`src/rtl/match_ctrl.sv`:
```
// match_ctrl - match sequencer for the pong game.
//
// Runs the game flow (idle, serve countdown, rally, point hold, pause, game
// over), keeps both scores and gates ball/paddle motion in game_logic.
//
// Ports:
//   clk_i, rst_ni     system clock, asynchronous active-low reset
//   new_frame_i       one-cycle pulse per video frame (from game_display)
//   start_key_i       raw start button, asynchronous, active-high
//   pause_key_i       raw pause button, asynchronous, active-high
//   player_goal_i     one-cycle pulse: player scored (from game_logic)
//   enemy_goal_i      one-cycle pulse: enemy scored (from game_logic)
//   ball_en_o         ball motion enable (PLAY only)
//   paddle_en_o       paddle motion enable (SERVE or PLAY)
//   ball_reset_o      one-cycle pulse on the first cycle of every SERVE
//   serve_dir_o       0 = serve toward player, 1 = serve toward enemy
//   player_score_o    player score
//   enemy_score_o     enemy score
//   winner_o          valid in OVER: 0 = player won, 1 = enemy won
//   state_o           IDLE=0, SERVE=1, PLAY=2, POINT=3, PAUSED=4, OVER=5
module match_ctrl #(
    parameter int unsigned SCORE_W      = 4,
    parameter int unsigned WIN_SCORE    = 9,
    parameter int unsigned SERVE_FRAMES = 60,
    parameter int unsigned POINT_FRAMES = 30,
    parameter int unsigned FCNT_W       = 8
) (
    input  logic               clk_i,
    input  logic               rst_ni,
    input  logic               new_frame_i,
    input  logic               start_key_i,
    input  logic               pause_key_i,
    input  logic               player_goal_i,
    input  logic               enemy_goal_i,
    output logic               ball_en_o,
    output logic               paddle_en_o,
    output logic               ball_reset_o,
    output logic               serve_dir_o,
    output logic [SCORE_W-1:0] player_score_o,
    output logic [SCORE_W-1:0] enemy_score_o,
    output logic               winner_o,
    output logic [2:0]         state_o
);

    typedef enum logic [2:0] {
        ST_IDLE   = 3'd0,
        ST_SERVE  = 3'd1,
        ST_PLAY   = 3'd2,
        ST_POINT  = 3'd3,
        ST_PAUSED = 3'd4,
        ST_OVER   = 3'd5
    } state_e;

    localparam logic [FCNT_W-1:0]  SERVE_LAST = FCNT_W'(SERVE_FRAMES - 1);
    localparam logic [FCNT_W-1:0]  POINT_LAST = FCNT_W'(POINT_FRAMES - 1);
    localparam logic [SCORE_W-1:0] WIN        = SCORE_W'(WIN_SCORE);
    localparam logic [SCORE_W-1:0] ONE        = SCORE_W'(1);

    // Key conditioning: [0],[1] form the 2-FF synchroniser, [2] holds the
    // previous synchronised level for edge detection. The event itself is
    // registered, so it appears 3 cycles after the raw edge.
    logic [2:0] start_sync_q, pause_sync_q;
    logic       start_evt_q, pause_evt_q;

    always_ff @(posedge clk_i or negedge rst_ni) begin
        if (!rst_ni) begin
            start_sync_q <= '0;
            pause_sync_q <= '0;
            start_evt_q  <= 1'b0;
            pause_evt_q  <= 1'b0;
        end else begin
            start_sync_q <= {start_sync_q[1:0], start_key_i};
            pause_sync_q <= {pause_sync_q[1:0], pause_key_i};
            start_evt_q  <= start_sync_q[1] & ~start_sync_q[2];
            pause_evt_q  <= pause_sync_q[1] & ~pause_sync_q[2];
        end
    end

    state_e             state_q, state_d;
    logic [FCNT_W-1:0]  fcnt_q, fcnt_d;
    logic [SCORE_W-1:0] pscore_q, pscore_d;
    logic [SCORE_W-1:0] escore_q, escore_d;
    logic               dir_q, dir_d;
    logic               winner_q, winner_d;
    logic               ball_en_q, paddle_en_q, ball_reset_q;

    always_comb begin
        state_d  = state_q;
        pscore_d = pscore_q;
        escore_d = escore_q;
        dir_d    = dir_q;
        winner_d = winner_q;

        unique case (state_q)
            ST_IDLE: begin
                if (start_evt_q) state_d = ST_SERVE;
            end
            ST_SERVE: begin
                if (new_frame_i && fcnt_q == SERVE_LAST) state_d = ST_PLAY;
            end
            ST_PLAY: begin
                // Goals outrank pause; a double goal cancels out but still
                // ends the rally.
                if (player_goal_i && !enemy_goal_i) begin
                    pscore_d = pscore_q + ONE;
                    dir_d    = 1'b1;
                    if (pscore_d == WIN) begin
                        state_d  = ST_OVER;
                        winner_d = 1'b0;
                    end else begin
                        state_d = ST_POINT;
                    end
                end else if (enemy_goal_i && !player_goal_i) begin
                    escore_d = escore_q + ONE;
                    dir_d    = 1'b0;
                    if (escore_d == WIN) begin
                        state_d  = ST_OVER;
                        winner_d = 1'b1;
                    end else begin
                        state_d = ST_POINT;
                    end
                end else if (player_goal_i && enemy_goal_i) begin
                    state_d = ST_POINT;
                end else if (pause_evt_q) begin
                    state_d = ST_PAUSED;
                end
            end
            ST_POINT: begin
                if (new_frame_i && fcnt_q == POINT_LAST) state_d = ST_SERVE;
            end
            ST_PAUSED: begin
                if (pause_evt_q) state_d = ST_PLAY;
            end
            ST_OVER: begin
                if (start_evt_q) begin
                    pscore_d = '0;
                    escore_d = '0;
                    dir_d    = 1'b0;
                    state_d  = ST_SERVE;
                end
            end
            default: state_d = ST_IDLE;
        endcase

        // Frame counter restarts on every state entry and only advances
        // while a countdown state is being held.
        fcnt_d = fcnt_q;
        if (state_d != state_q) begin
            fcnt_d = '0;
        end else if (new_frame_i && (state_q == ST_SERVE || state_q == ST_POINT)) begin
            fcnt_d = fcnt_q + FCNT_W'(1);
        end
    end

    always_ff @(posedge clk_i or negedge rst_ni) begin
        if (!rst_ni) begin
            state_q      <= ST_IDLE;
            fcnt_q       <= '0;
            pscore_q     <= '0;
            escore_q     <= '0;
            dir_q        <= 1'b0;
            winner_q     <= 1'b0;
            ball_en_q    <= 1'b0;
            paddle_en_q  <= 1'b0;
            ball_reset_q <= 1'b0;
        end else begin
            state_q      <= state_d;
            fcnt_q       <= fcnt_d;
            pscore_q     <= pscore_d;
            escore_q     <= escore_d;
            dir_q        <= dir_d;
            winner_q     <= winner_d;
            // Enables are registered from the next state so they line up
            // with state_o cycle for cycle.
            ball_en_q    <= (state_d == ST_PLAY);
            paddle_en_q  <= (state_d == ST_SERVE) || (state_d == ST_PLAY);
            ball_reset_q <= (state_d == ST_SERVE) && (state_q != ST_SERVE);
        end
    end

    assign ball_en_o      = ball_en_q;
    assign paddle_en_o    = paddle_en_q;
    assign ball_reset_o   = ball_reset_q;
    assign serve_dir_o    = dir_q;
    assign player_score_o = pscore_q;
    assign enemy_score_o  = escore_q;
    assign winner_o       = winner_q;
    assign state_o        = state_q;

endmodule
```
`config.mk`:
```
export PLATFORM = ihp-sg13g2
export DESIGN_NAME = match_ctrl
export DESIGN_NICKNAME = d
export VERILOG_FILES = /design/src/rtl/match_ctrl.sv
export SDC_FILE = /design/constraint.sdc
export NUM_CORES = 1
export LEC_CHECK = 0
export BUFFER_PORTS_ARGS = -buffer_cell sg13g2_buf_2
export CAP_MARGIN = 5
export CORE_MARGIN = 18
export CORE_UTILIZATION = 50
export DETAILED_ROUTE_END_ITERATION = 8
export PLACE_DENSITY = 0.72
export SLEW_MARGIN = 20
export SYNTH_ARGS = -nofsm -noshare
export SYNTH_HDL_FRONTEND = slang
export SYNTH_SLANG_ARGS = --single-unit
```
`constraint.sdc`:
```
create_clock -name clk_i -period 2.1 [get_ports clk_i]
set_input_delay 0.21 -clock clk_i [delete_from_list [all_inputs] [get_ports clk_i]]
set_output_delay 0.21 -clock clk_i [all_outputs]
set_load 0.01 [all_outputs]
```
# After elaboration in Yosys (flattened, before gate mapping)
# Index checks and enable logic that the tools add are counted.
# W data, S select, Z words.
[op_classes]
shifts = 0
muxes = 27
n_mul = 0
n_reduce_logical = 21
div_mod_pow = 0
addsub = 3
n_eq_ne = 19
magnitude_cmp = 0
n_bitwise = 4
[op_table]
columns = ["op", "count"]
rows = [
  ["$mux W3", 10],
  ["$mux W4", 4],
  ["$mux W8", 2],
  ["$pmux W4 S2", 2],
  ["$pmux W3 S5", 1],
  ["$eq A3 B2 Y1 const B", 3],
  ["$add A4 B1 Y4 const B", 2],
  ["$add A8 B1 Y8 const B", 1],
  ["$eq A4 B4 Y1 const B", 2],
  ["$eq A8 B5 Y1 const B", 1],
  ["$eq A8 B6 Y1 const B", 1],
  ["$ne A2 B2 Y1 const B", 4],
  ["$reduce_and A4 Y1", 2],
  ["$reduce_bool A2 Y1", 4],
  ["$logic_and A1 B1 Y1", 7],
  ["$mux W1", 7],
  ["$eq A3 B1 Y1 const B", 2],
  ["$eq A3 B3 Y1 const B", 2],
  ["$reduce_and A3 Y1", 2],
  ["$logic_not A3 Y1", 1],
  ["$ne A3 B1 Y1 const B", 1],
  ["$ne A3 B3 Y1", 1],
  ["$ne A3 B3 Y1 const B", 1],
  ["$and A1 B1 Y1", 2],
  ["6 further kinds", 9],
]
[word_totals]
ff_bits = 32
elab_cells = 87
memories = 0
out_inout_bits = 16
ramBits = 0
mem_bits_ro = 0
latchBits = 0

# Logic depth before layout (Yosys ltp)
# Gate-level depths: netlist of the first run.
[logic_depth]
depth_word = 8
mapped_depth = 8
depth_no_buf = 5

# Worst setup path before layout of the first run
# OpenSTA, ideal clock, no wires.
[synth_path]
path_kind = "flip-flop to flip-flop"
startpoint = "reg state_q[2] (netlist: state_o[2])"
endpoint = "reg ball_reset_q (netlist: ball_reset_o)"
path_buffers = 1
setup_ps = 119
arrival_time_ps = 906
setup_slack_ps = 1075
path_stages_with_launch = 7
path_cell_list = "dfrbpq_1 -> nor2b_1 -> and2_1 -> buf_2 -> a21oi_2 -> a221oi_1 -> and3_1"
[synth_between]
elab_chain_cells = 7
word_cells_on_any_way = 19
[synth_lines]
columns = ["element", "line", "source"]
rows = [
  ["from (decl)", "79", "state_e state_q, state_d;"],
  ["from (signal assigned)", "167", "state_q <= state_d;"],
  ["$mux W3", "124", "end else if (pause_evt_q) begin"],
  ["$mux W3", "122", "end else if (player_goal_i && enemy_goal_i) begin"],
  ["$mux W3", "113", "end else if (enemy_goal_i && !player_goal_i) begin"],
  ["$mux W3", "104", "if (player_goal_i && !enemy_goal_i) begin"],
  ["$pmux W3 S5", "94", "unique case (state_q)"],
  ["$eq A3 B1 Y1", "177", "ball_reset_q <= (state_d == ST_SERVE) && (state_q != ST_SERVE);"],
  ["$logic_and A1 B1 Y1 (*)", "177", ""],
  ["to (signal assigned)", "177", ""],
  ["to (decl)", "85", "logic ball_en_q, paddle_en_q, ball_reset_q;"],
]
# Every way passes the cells marked *; elsewhere a longest branch is shown, timed or not.
# A chain may end at the register's enable or synchronous reset.

# Worst setup path in the final report of the first run
[layout_path]
startpoint = "reg state_q[0] (netlist: state_o[0])"
endpoint = "reg fcnt_q[7]"
[layout_between]
elab_chain_cells = 7
word_cells_on_any_way = 21
[layout_lines]
columns = ["element", "line", "source"]
rows = [
  ["$mux W3", "124", ""],
  ["$mux W3", "122", ""],
  ["$mux W3", "113", ""],
  ["$mux W3", "104", ""],
  ["$pmux W3 S5", "94", ""],
  ["$ne A3 B3 Y1", "148", "if (state_d != state_q) begin"],
  ["$mux W8 / $reduce_bool A2 Y1 (equally long branches)", "-", ""],
  ["to (signal assigned)", "168", "fcnt_q <= fcnt_d;"],
  ["to (decl)", "80", "logic [FCNT_W-1:0] fcnt_q, fcnt_d;"],
]
# Several ways; a longest one is shown, not always the timed one.

==> results of run 1 <==
[kinds of logic after synthesis]
logic type,count (synthesis)
and+or+nand+nor,81
DFF,32
AOI/OAI and AO/OA,22
buffers and inverters,15
xor gates and xnor gates,10
muxes,3
[placed cells by master, fill, tap and decap left out]
cell	synthesis	layout
a21o_1	2	2
a21oi_1	5	5
a21oi_2	1	1
a221oi_1	3	3
a22oi_1	2	2
and2_1	6	6
and3_1	2	2
and4_1	2	2
and4_2	2	2
buf_1	0	6
buf_2	2	22
buf_4	0	9
dfrbpq_1	32	32
inv_1	10	10
inv_2	1	1
mux2_1	3	3
nand2_1	12	12
nand2b_1	2	2
nand2b_2	1	1
nand3_1	11	11
nand3b_1	1	1
nand4_1	3	3
nor2_1	11	11
nor2_2	1	1
nor2b_1	7	7
nor2b_2	2	2
nor3_1	10	10
nor3_2	3	3
nor4_1	1	1
nor4_2	2	2
o21ai_1	9	9
or2_2	1	1
or3_1	1	1
xnor2_1	4	4
xor2_1	6	6
[how the worst min path moves through the flow]
| stage | start | endpoint | slack (ns) | cells after the start |
|---|---|---|---|---|
| final | pause_key_i | pause_sync_q[0]$_DFF_PN0_ | 0.08 | 1 |
| after floorplan | pause_sync_q[0]$_DFF_PN0_ | pause_sync_q[1]$_DFF_PN0_ | 0.18 | 0 |
| after detailed placement | start_sync_q[0]$_DFF_PN0_ | start_sync_q[1]$_DFF_PN0_ | 0.18 | 0 |
| after CTS | pause_key_i | pause_sync_q[0]$_DFF_PN0_ | 0.07 | 1 |
| after global placement | start_sync_q[0]$_DFF_PN0_ | start_sync_q[1]$_DFF_PN0_ | 0.19 | 0 |
| after global routing | pause_key_i | pause_sync_q[0]$_DFF_PN0_ | 0.05 | 1 |
[layer usage]
layer | track usage, % | part of all wire (%) | up-vias
Metal3 | 8.09 | 40 | 45
Metal1 | - | - | 659
Metal4 | 0.154 | 6.2 | 0
Metal2 | 17.0 | 54 | 554
Metal5 | 0 | 0 | -
[flip-flops by register name, summed over array words and instances (netlist names), 3 cells and up]
register,count
start_sync_q,3
state_o,3
pause_sync_q,3
enemy_score_o,4
fcnt_q,8
player_score_o,4
[area by class of cell]
cell class | instances | area [sq um] | area share (%)
multi-input combinational | 116 | 1240 | 38.2
clock buffer | 9 | 131 | 4.03
sequential | 32 | 1570 | 48.4
inverter | 11 | 61.7 | 1.90
timing repair buffer | 28 | 243 | 7.51
[worst reg2reg max path: stages (launching register included)]
cell and delay [ns]:
dfrbpq_1 0.22, buf_1 0.19, mux2_1 0.21, nand2b_1 0.11, a22oi_1 0.10, o21ai_1 0.22, nor3_1 0.16
[stage by stage]
step           util [%]  area [sq um]  std cells
2_1_floorplan         -          2930        163
3_3_place_gp       54.2          3110        187
5_1_grt            56.5          3240        196
3_5_place_dp       54.2          3110        187
4_1_cts            56.5          3240        196
6_report           56.5          3240        196
[power by group]
group / internal (mW) / switching, mW
combinational: 0.0483 / 0.0561
sequential: 0.881 / 0.0342
clock: 0.156 / 0.124
total: 1.09 / 0.214
==> flow_metrics.py, run 1 <==
metrics = {
    "status": {
        "status": "complete, no violations",
    },
    "sta": {
        "setup-tns-final_ns": 0,
        "period_share_pct": 64.5,
        "whs_ns": 0.0808,
        "fin_crit_ns": 1.35,
        "finClkSkew_ns": 0.00193,
        "setup_violations": 0,
        "fmaxAchievable_mhz": 739,
        "worst_slew_pin_slew_ns": 0.375,
        "drv_fanout": 0,
        "slew_viol_final": 0,
        "worst_slew_margin_rel_pct": 85.0,
        "rsz0062_at_grt": "false",
        "setup_slack_ns": 0.746,
        "hold_viol_final": 0,
    },
    "setup_path": {
        "crit_path_end_kind": "flip-flop",
        "path_buf_inv": 1,
        "worst_r2r_path_depth": 6,
        "max_stage_delay_ns": 0.22,
        "path_max_fanout": 8,
        "crit_type": "flip-flop to flip-flop",
        "crit_family": "compound AO/OA/AOI/OAI gates",
        "cp.depth": 6,
        "r2r-end": "fcnt_q[7]$_DFFE_PN0P_",
        "cp-start-kind": "flip-flop",
        "worstSetupStartpoint": "state_o[0]$_DFF_PN0_",
        "cpMaxStageDelayCell": "dfrbpq_1",
        "endpoint": "fcnt_q[7]$_DFFE_PN0P_",
        "critPathArrivalTime_ns": 1.43,
        "worst_ep_required_time_ns": 2.17,
        "ff2ff_setup_slack_ns": 0.75,
        "path_cells": "buf_1 > mux2_1 > nand2b_1 > a22oi_1 > o21ai_1 > nor3_1",
        "r2r-start": "state_o[0]$_DFF_PN0_",
    },
    "clock_tree": {
        "clock_latency_ns": 0.21,
        "postCtsResizedCells": 0,
        "ctsHoldBuffers": 0,
        "cts_made_buffers": 9,
        "clockBufferDepth": 2,
        "cts.reportedPaths.clkPinSlew_ns": 0.03,
        "clock-root-buffer": "buf_4",
        "cts_setup_buffers": 0,
        "clock-sinks": 32,
        "htreeDepth": 3,
        "cts_tree": "built",
    },
    "synth": {
        "synth_area_leader_cell": "dfrbpq_1",
        "ys_types": 34,
        "synth_nets": 170,
        "synth_seq_area_share_pct": 53.5,
        "synth.area.top_cells": "dfrbpq_1 53%, nand3_1 3.4%, nor3_1 3.1%",
        "synthCells": 163,
        "synth_top_area_share_pct": 53.5,
        "synthMuxAreaShare_pct": 1.86,
        "yosys.area_share.simple_pct": 27.4,
        "synth_area_per_cell_sq_um": 18.0,
        "synth_ff_type": "dfrbpq_1",
        "synth_seq_cells": 32,
        "synthMostInstantiatedCell": "dfrbpq_1",
        "synth_comb_area_leader": "simple AND/OR/NAND/NOR gates",
        "synthXorXnorAreaFrac_pct": 4.95,
        "synth_common_cells": "32 x dfrbpq_1, 12 x nand2_1, 11 x nand3_1, 11 x nor2_1",
        "yosysWarnings": 1,
        "synth-compound-area-share_pct": 7.92,
        "netlist_area_sq_um": 2930,
    },
    "placed_design": {
        "gp_congestion": 0.470,
        "numPortBuffers": 22,
        "hpwl_microns": 3740,
        "place_worst_setup_slack_ns": 0.759,
    },
    "flow_run": {
        "maxCapViolCount": 0,
    },
    "die": {
        "die-height_microns": 113,
        "core_sq_um": 5730,
        "die_w_microns": 113,
        "initial_utilization_pct": 51.1,
        "tap_cells": 0,
        "rows": 20,
        "die_area_sq_um": 12700,
        "io_pins": 23,
    },
    "power_and_ir_drop": {
        "p_per_area_nw_per_um2": 401,
        "power_leakage_nw": 171,
        "power.total_mw": 1.30,
        "peakVddDrop_v": 0.00263,
    },
    "route": {
        "wirelength_microns": 4810,
        "drt_iter0_drc": 72,
        "wl_per_cell_microns": 24.5,
        "antenna_left": 0,
        "wl_metal4_microns": 298,
        "vias": 1258,
        "drtPass1Iterations": 4,
        "dr_wl_metal3_microns": 1910,
        "wl_metal2_microns": 2600,
        "viasPerCell": 6.42,
        "drc": 0,
    },
    "global_routing": {
        "grt-ovfl-total": 0,
        "grt_max_degree": 9,
        "grt_usage_pct": 6.01,
        "antenna_found_initial": 0,
        "grt_pass1_vias": 1282,
        "grt_pass1_wl_microns": 8110,
    },
    "hold_path": {
        "min_path_type": "input port to flip-flop",
    },
    "cells_and_area": {
        "syn2layout_area_growth_pct": 10.5,
        "drive_gt1_share_pct": 23.0,
        "nNetsFinal": 205,
        "diodes": 0,
        "nFillCells": 315,
    },
}
Power figures use the tool's default switching activity.
==> run 2: changes to the inputs <==
--- a/config.mk
+++ b/config.mk
@@ -10,7 +10,7 @@
 export CORE_MARGIN = 18
 export CORE_UTILIZATION = 50
 export DETAILED_ROUTE_END_ITERATION = 8
-export PLACE_DENSITY = 0.72
+export PLACE_DENSITY = 0.75
 export SLEW_MARGIN = 20
 export SYNTH_ARGS = -nofsm -noshare
 export SYNTH_HDL_FRONTEND = slang
==> constraint.sdc (replaced) <==
create_clock -name clk_i -period 1.2 [get_ports clk_i]
set_input_delay 0.12 -clock clk_i [delete_from_list [all_inputs] [get_ports clk_i]]
set_output_delay 0.12 -clock clk_i [all_outputs]
set_load 0.01 [all_outputs]
==> run 2 against run 1 <==
Register-to-register slack worse by 0.68 ns. Setup slack worse by 0.68 ns. Fmax up 20%. Largest power group unchanged. Critical endpoint is now player_score_o[3]$_DFFE_PN0P_. Clock power up 82%. Clock skew up 0.0025 ns. Power up 78%. Count of clock-buffer cells in the layout unchanged. Hold slack better by 0.048 ns. Final area up 4.7%.
==> flow_metrics.py, run 2 (synthesis gave the netlist of run 1 again) <==
metrics = {
    "cells_and_area": {
        "utilization_pct": 59.1,
        "drive_gt1_share_pct": 23.7,
        "regMostFlops": "fcnt_q",
        "layoutNonFillerInstCount": 211,
        "nFillCells": 291,
        "mostFrequentLayoutCells": "30 x dfrbpq_1, 23 x buf_2, 17 x buf_1",
        "syn2layout_area_growth_pct": 15.7,
        "design_area_sq_um": 3390,
        "final_common_cell": "dfrbpq_1",
        "diodes": 0,
        "largest_reg_flops": 8,
        "nNetsFinal": 220,
    },
    "die": {
        "core_sq_um": 5730,
        "die_w_microns": 113,
        "die-height_microns": 113,
        "die_area_sq_um": 12700,
        "initial_utilization_pct": 51.1,
        "io_pins": 23,
        "rows": 20,
        "tap_cells": 0,
    },
    "clock_tree": {
        "clock_latency_ns": 0.22,
        "clock-sinks": 32,
        "cts_tree": "built",
        "cts.reportedPaths.clkPinSlew_ns": 0.04,
        "cts_made_buffers": 9,
        "clockBufferDepth": 2,
        "htreeDepth": 3,
        "clock-root-buffer": "buf_4",
    },
    "power_and_ir_drop": {
        "p_comb_share_pct": 8.5,
        "seqPwrFrac_pct": 69.4,
        "p_per_area_nw_per_um2": 681,
        "p_sw_mw": 0.394,
        "clockPowerShare_pct": 22.1,
        "peakVddDrop_v": 0.00427,
        "power_leakage_nw": 167,
        "swShare_pct": 17.1,
        "internal_power_mw": 1.91,
    },
    "setup_path": {
        "ff2ff_setup_slack_ns": 0.07,
        "r2r-end": "player_score_o[3]$_DFFE_PN0P_",
        "path_buf_inv": 2,
        "cpMaxStageDelayCell": "dfrbpq_2",
        "path_max_fanout": 8,
        "max_stage_delay_ns": 0.25,
        "crit_family": "simple AND/OR/NAND/NOR gates",
        "worst_r2r_path_depth": 6,
        "crit_top_cell": "buf_1",
        "cp-start-kind": "flip-flop",
        "crit_type": "flip-flop to flip-flop",
        "worst_ep_required_time_ns": 1.30,
        "path_cells": "buf_1 > buf_1 > and4_2 > nand3_1 > a221oi_1 > a21oi_1",
        "crit_path_end_kind": "flip-flop",
        "r2r-start": "state_o[1]$_DFF_PN0_",
        "critPathArrivalTime_ns": 1.23,
    },
    "placed_design": {
        "place_inst": 194,
        "placed_cell_area_sq_um": 3160,
        "gp_congestion": 0.471,
        "hpwl_microns": 3600,
        "numPortBuffers": 22,
    },
    "global_routing": {
        "grt_pass1_vias": 1283,
        "antenna_found_initial": 0,
        "grt_pass1_wl_microns": 7830,
        "grt_usage_pct": 5.72,
        "grt_max_degree": 9,
        "grt-ovfl-total": 0,
    },
    "sta": {
        "drv_fanout": 0,
        "worst_slew_margin_rel_pct": 91.1,
        "fmaxAchievable_mhz": 884,
        "finClkSkew_ns": 0.00448,
        "rsz0062_at_grt": "true",
        "setup_violations": 0,
        "slew_viol_final": 0,
        "whs_ns": 0.129,
        "worst_slew_pin_slew_ns": 0.224,
        "period_share_pct": 94.2,
        "fin_crit_ns": 1.13,
        "hold_viol_final": 0,
    },
    "hold_path": {
        "min_path_type": "input port to async pin",
    },
    "route": {
        "vias": 1290,
        "antenna_left": 0,
        "wirelength_microns": 4910,
        "viasPerCell": 6.11,
        "drt_iter0_drc": 56,
        "drtPass1Iterations": 4,
        "wl_per_cell_microns": 23.3,
        "drc": 0,
    },
    "flow_run": {
        "maxCapViolCount": 0,
    },
    "status": {
        "status": "complete, no violations",
    },
}
[run 2: what timing repair did]
item,4_1_cts,5_1_grt
resized for setup,0,3
pin swaps,1,2
hold buffers,2,0
endpoints found under the setup margin,8,13
setup buffers,2,4
endpoints found under the hold margin,2,0
[run 2: how the worst max path moves through the flow]
stage	from	to	slack [ns]	depth (start not counted)
2_1_floorplan	state_o[2]$_DFF_PN0_	ball_reset_o$_DFF_PN0_	0.18	6
3_3_place_gp	state_o[1]$_DFF_PN0_	fcnt_q[3]$_DFFE_PN0P_	0.05	5
5_1_grt	state_o[0]$_DFF_PN0_	player_score_o[3]$_DFFE_PN0P_	-0.03	6
4_1_cts	state_o[1]$_DFF_PN0_	player_score_o[3]$_DFFE_PN0P_	0.005	6
3_5_place_dp	state_o[1]$_DFF_PN0_	fcnt_q[0]$_DFFE_PN0P_	-0.006	6
6_report	state_o[1]$_DFF_PN0_	player_score_o[3]$_DFFE_PN0P_	0.07	6
[run 2: routing by layer]
| layer | global-route usage, % | vias to the layer above | wire length [microns] |
|---|---|---|---|
| Metal1 | - | 690 | - |
| Metal2 | 14.8 | 577 | 2730 |
| Metal3 | 8.55 | 23 | 2020 |
| Metal4 | 0.385 | 0 | 148 |
| Metal5 | 0 | - | 0 |
[run 2: area by class of cell]
class                   count  area (sq um)  share of cell area [%]
inverters                  11          61.7                    1.82
flip-flops and latches     32          1570                    46.4
clock buffers               9           131                    3.85
multi-input cells         116          1240                    36.5
repair buffers             43           388                    11.5
[run 2: stage by stage]
stage                     power, mW  worst slack [ns]  setup TNS, ns
after floorplan                1.72             0.175              0
after global placement         1.78            0.0519              0
final                          2.31            0.0692              0
after CTS                      2.31           0.00531              0
after global routing           2.39           -0.0284        -0.0645
after detailed placement       1.79          -0.00593        -0.0131
[run 2: power groups by stage]
stage | registers [mW] | clock network, mW | logic, mW
2_1_floorplan | 1.60 | 0 | 0.121
3_3_place_gp | 1.61 | 0 | 0.177
3_5_place_dp | 1.61 | 0 | 0.181
4_1_cts | 1.60 | 0.526 | 0.187
5_1_grt | 1.61 | 0.572 | 0.215
6_report | 1.60 | 0.510 | 0.197
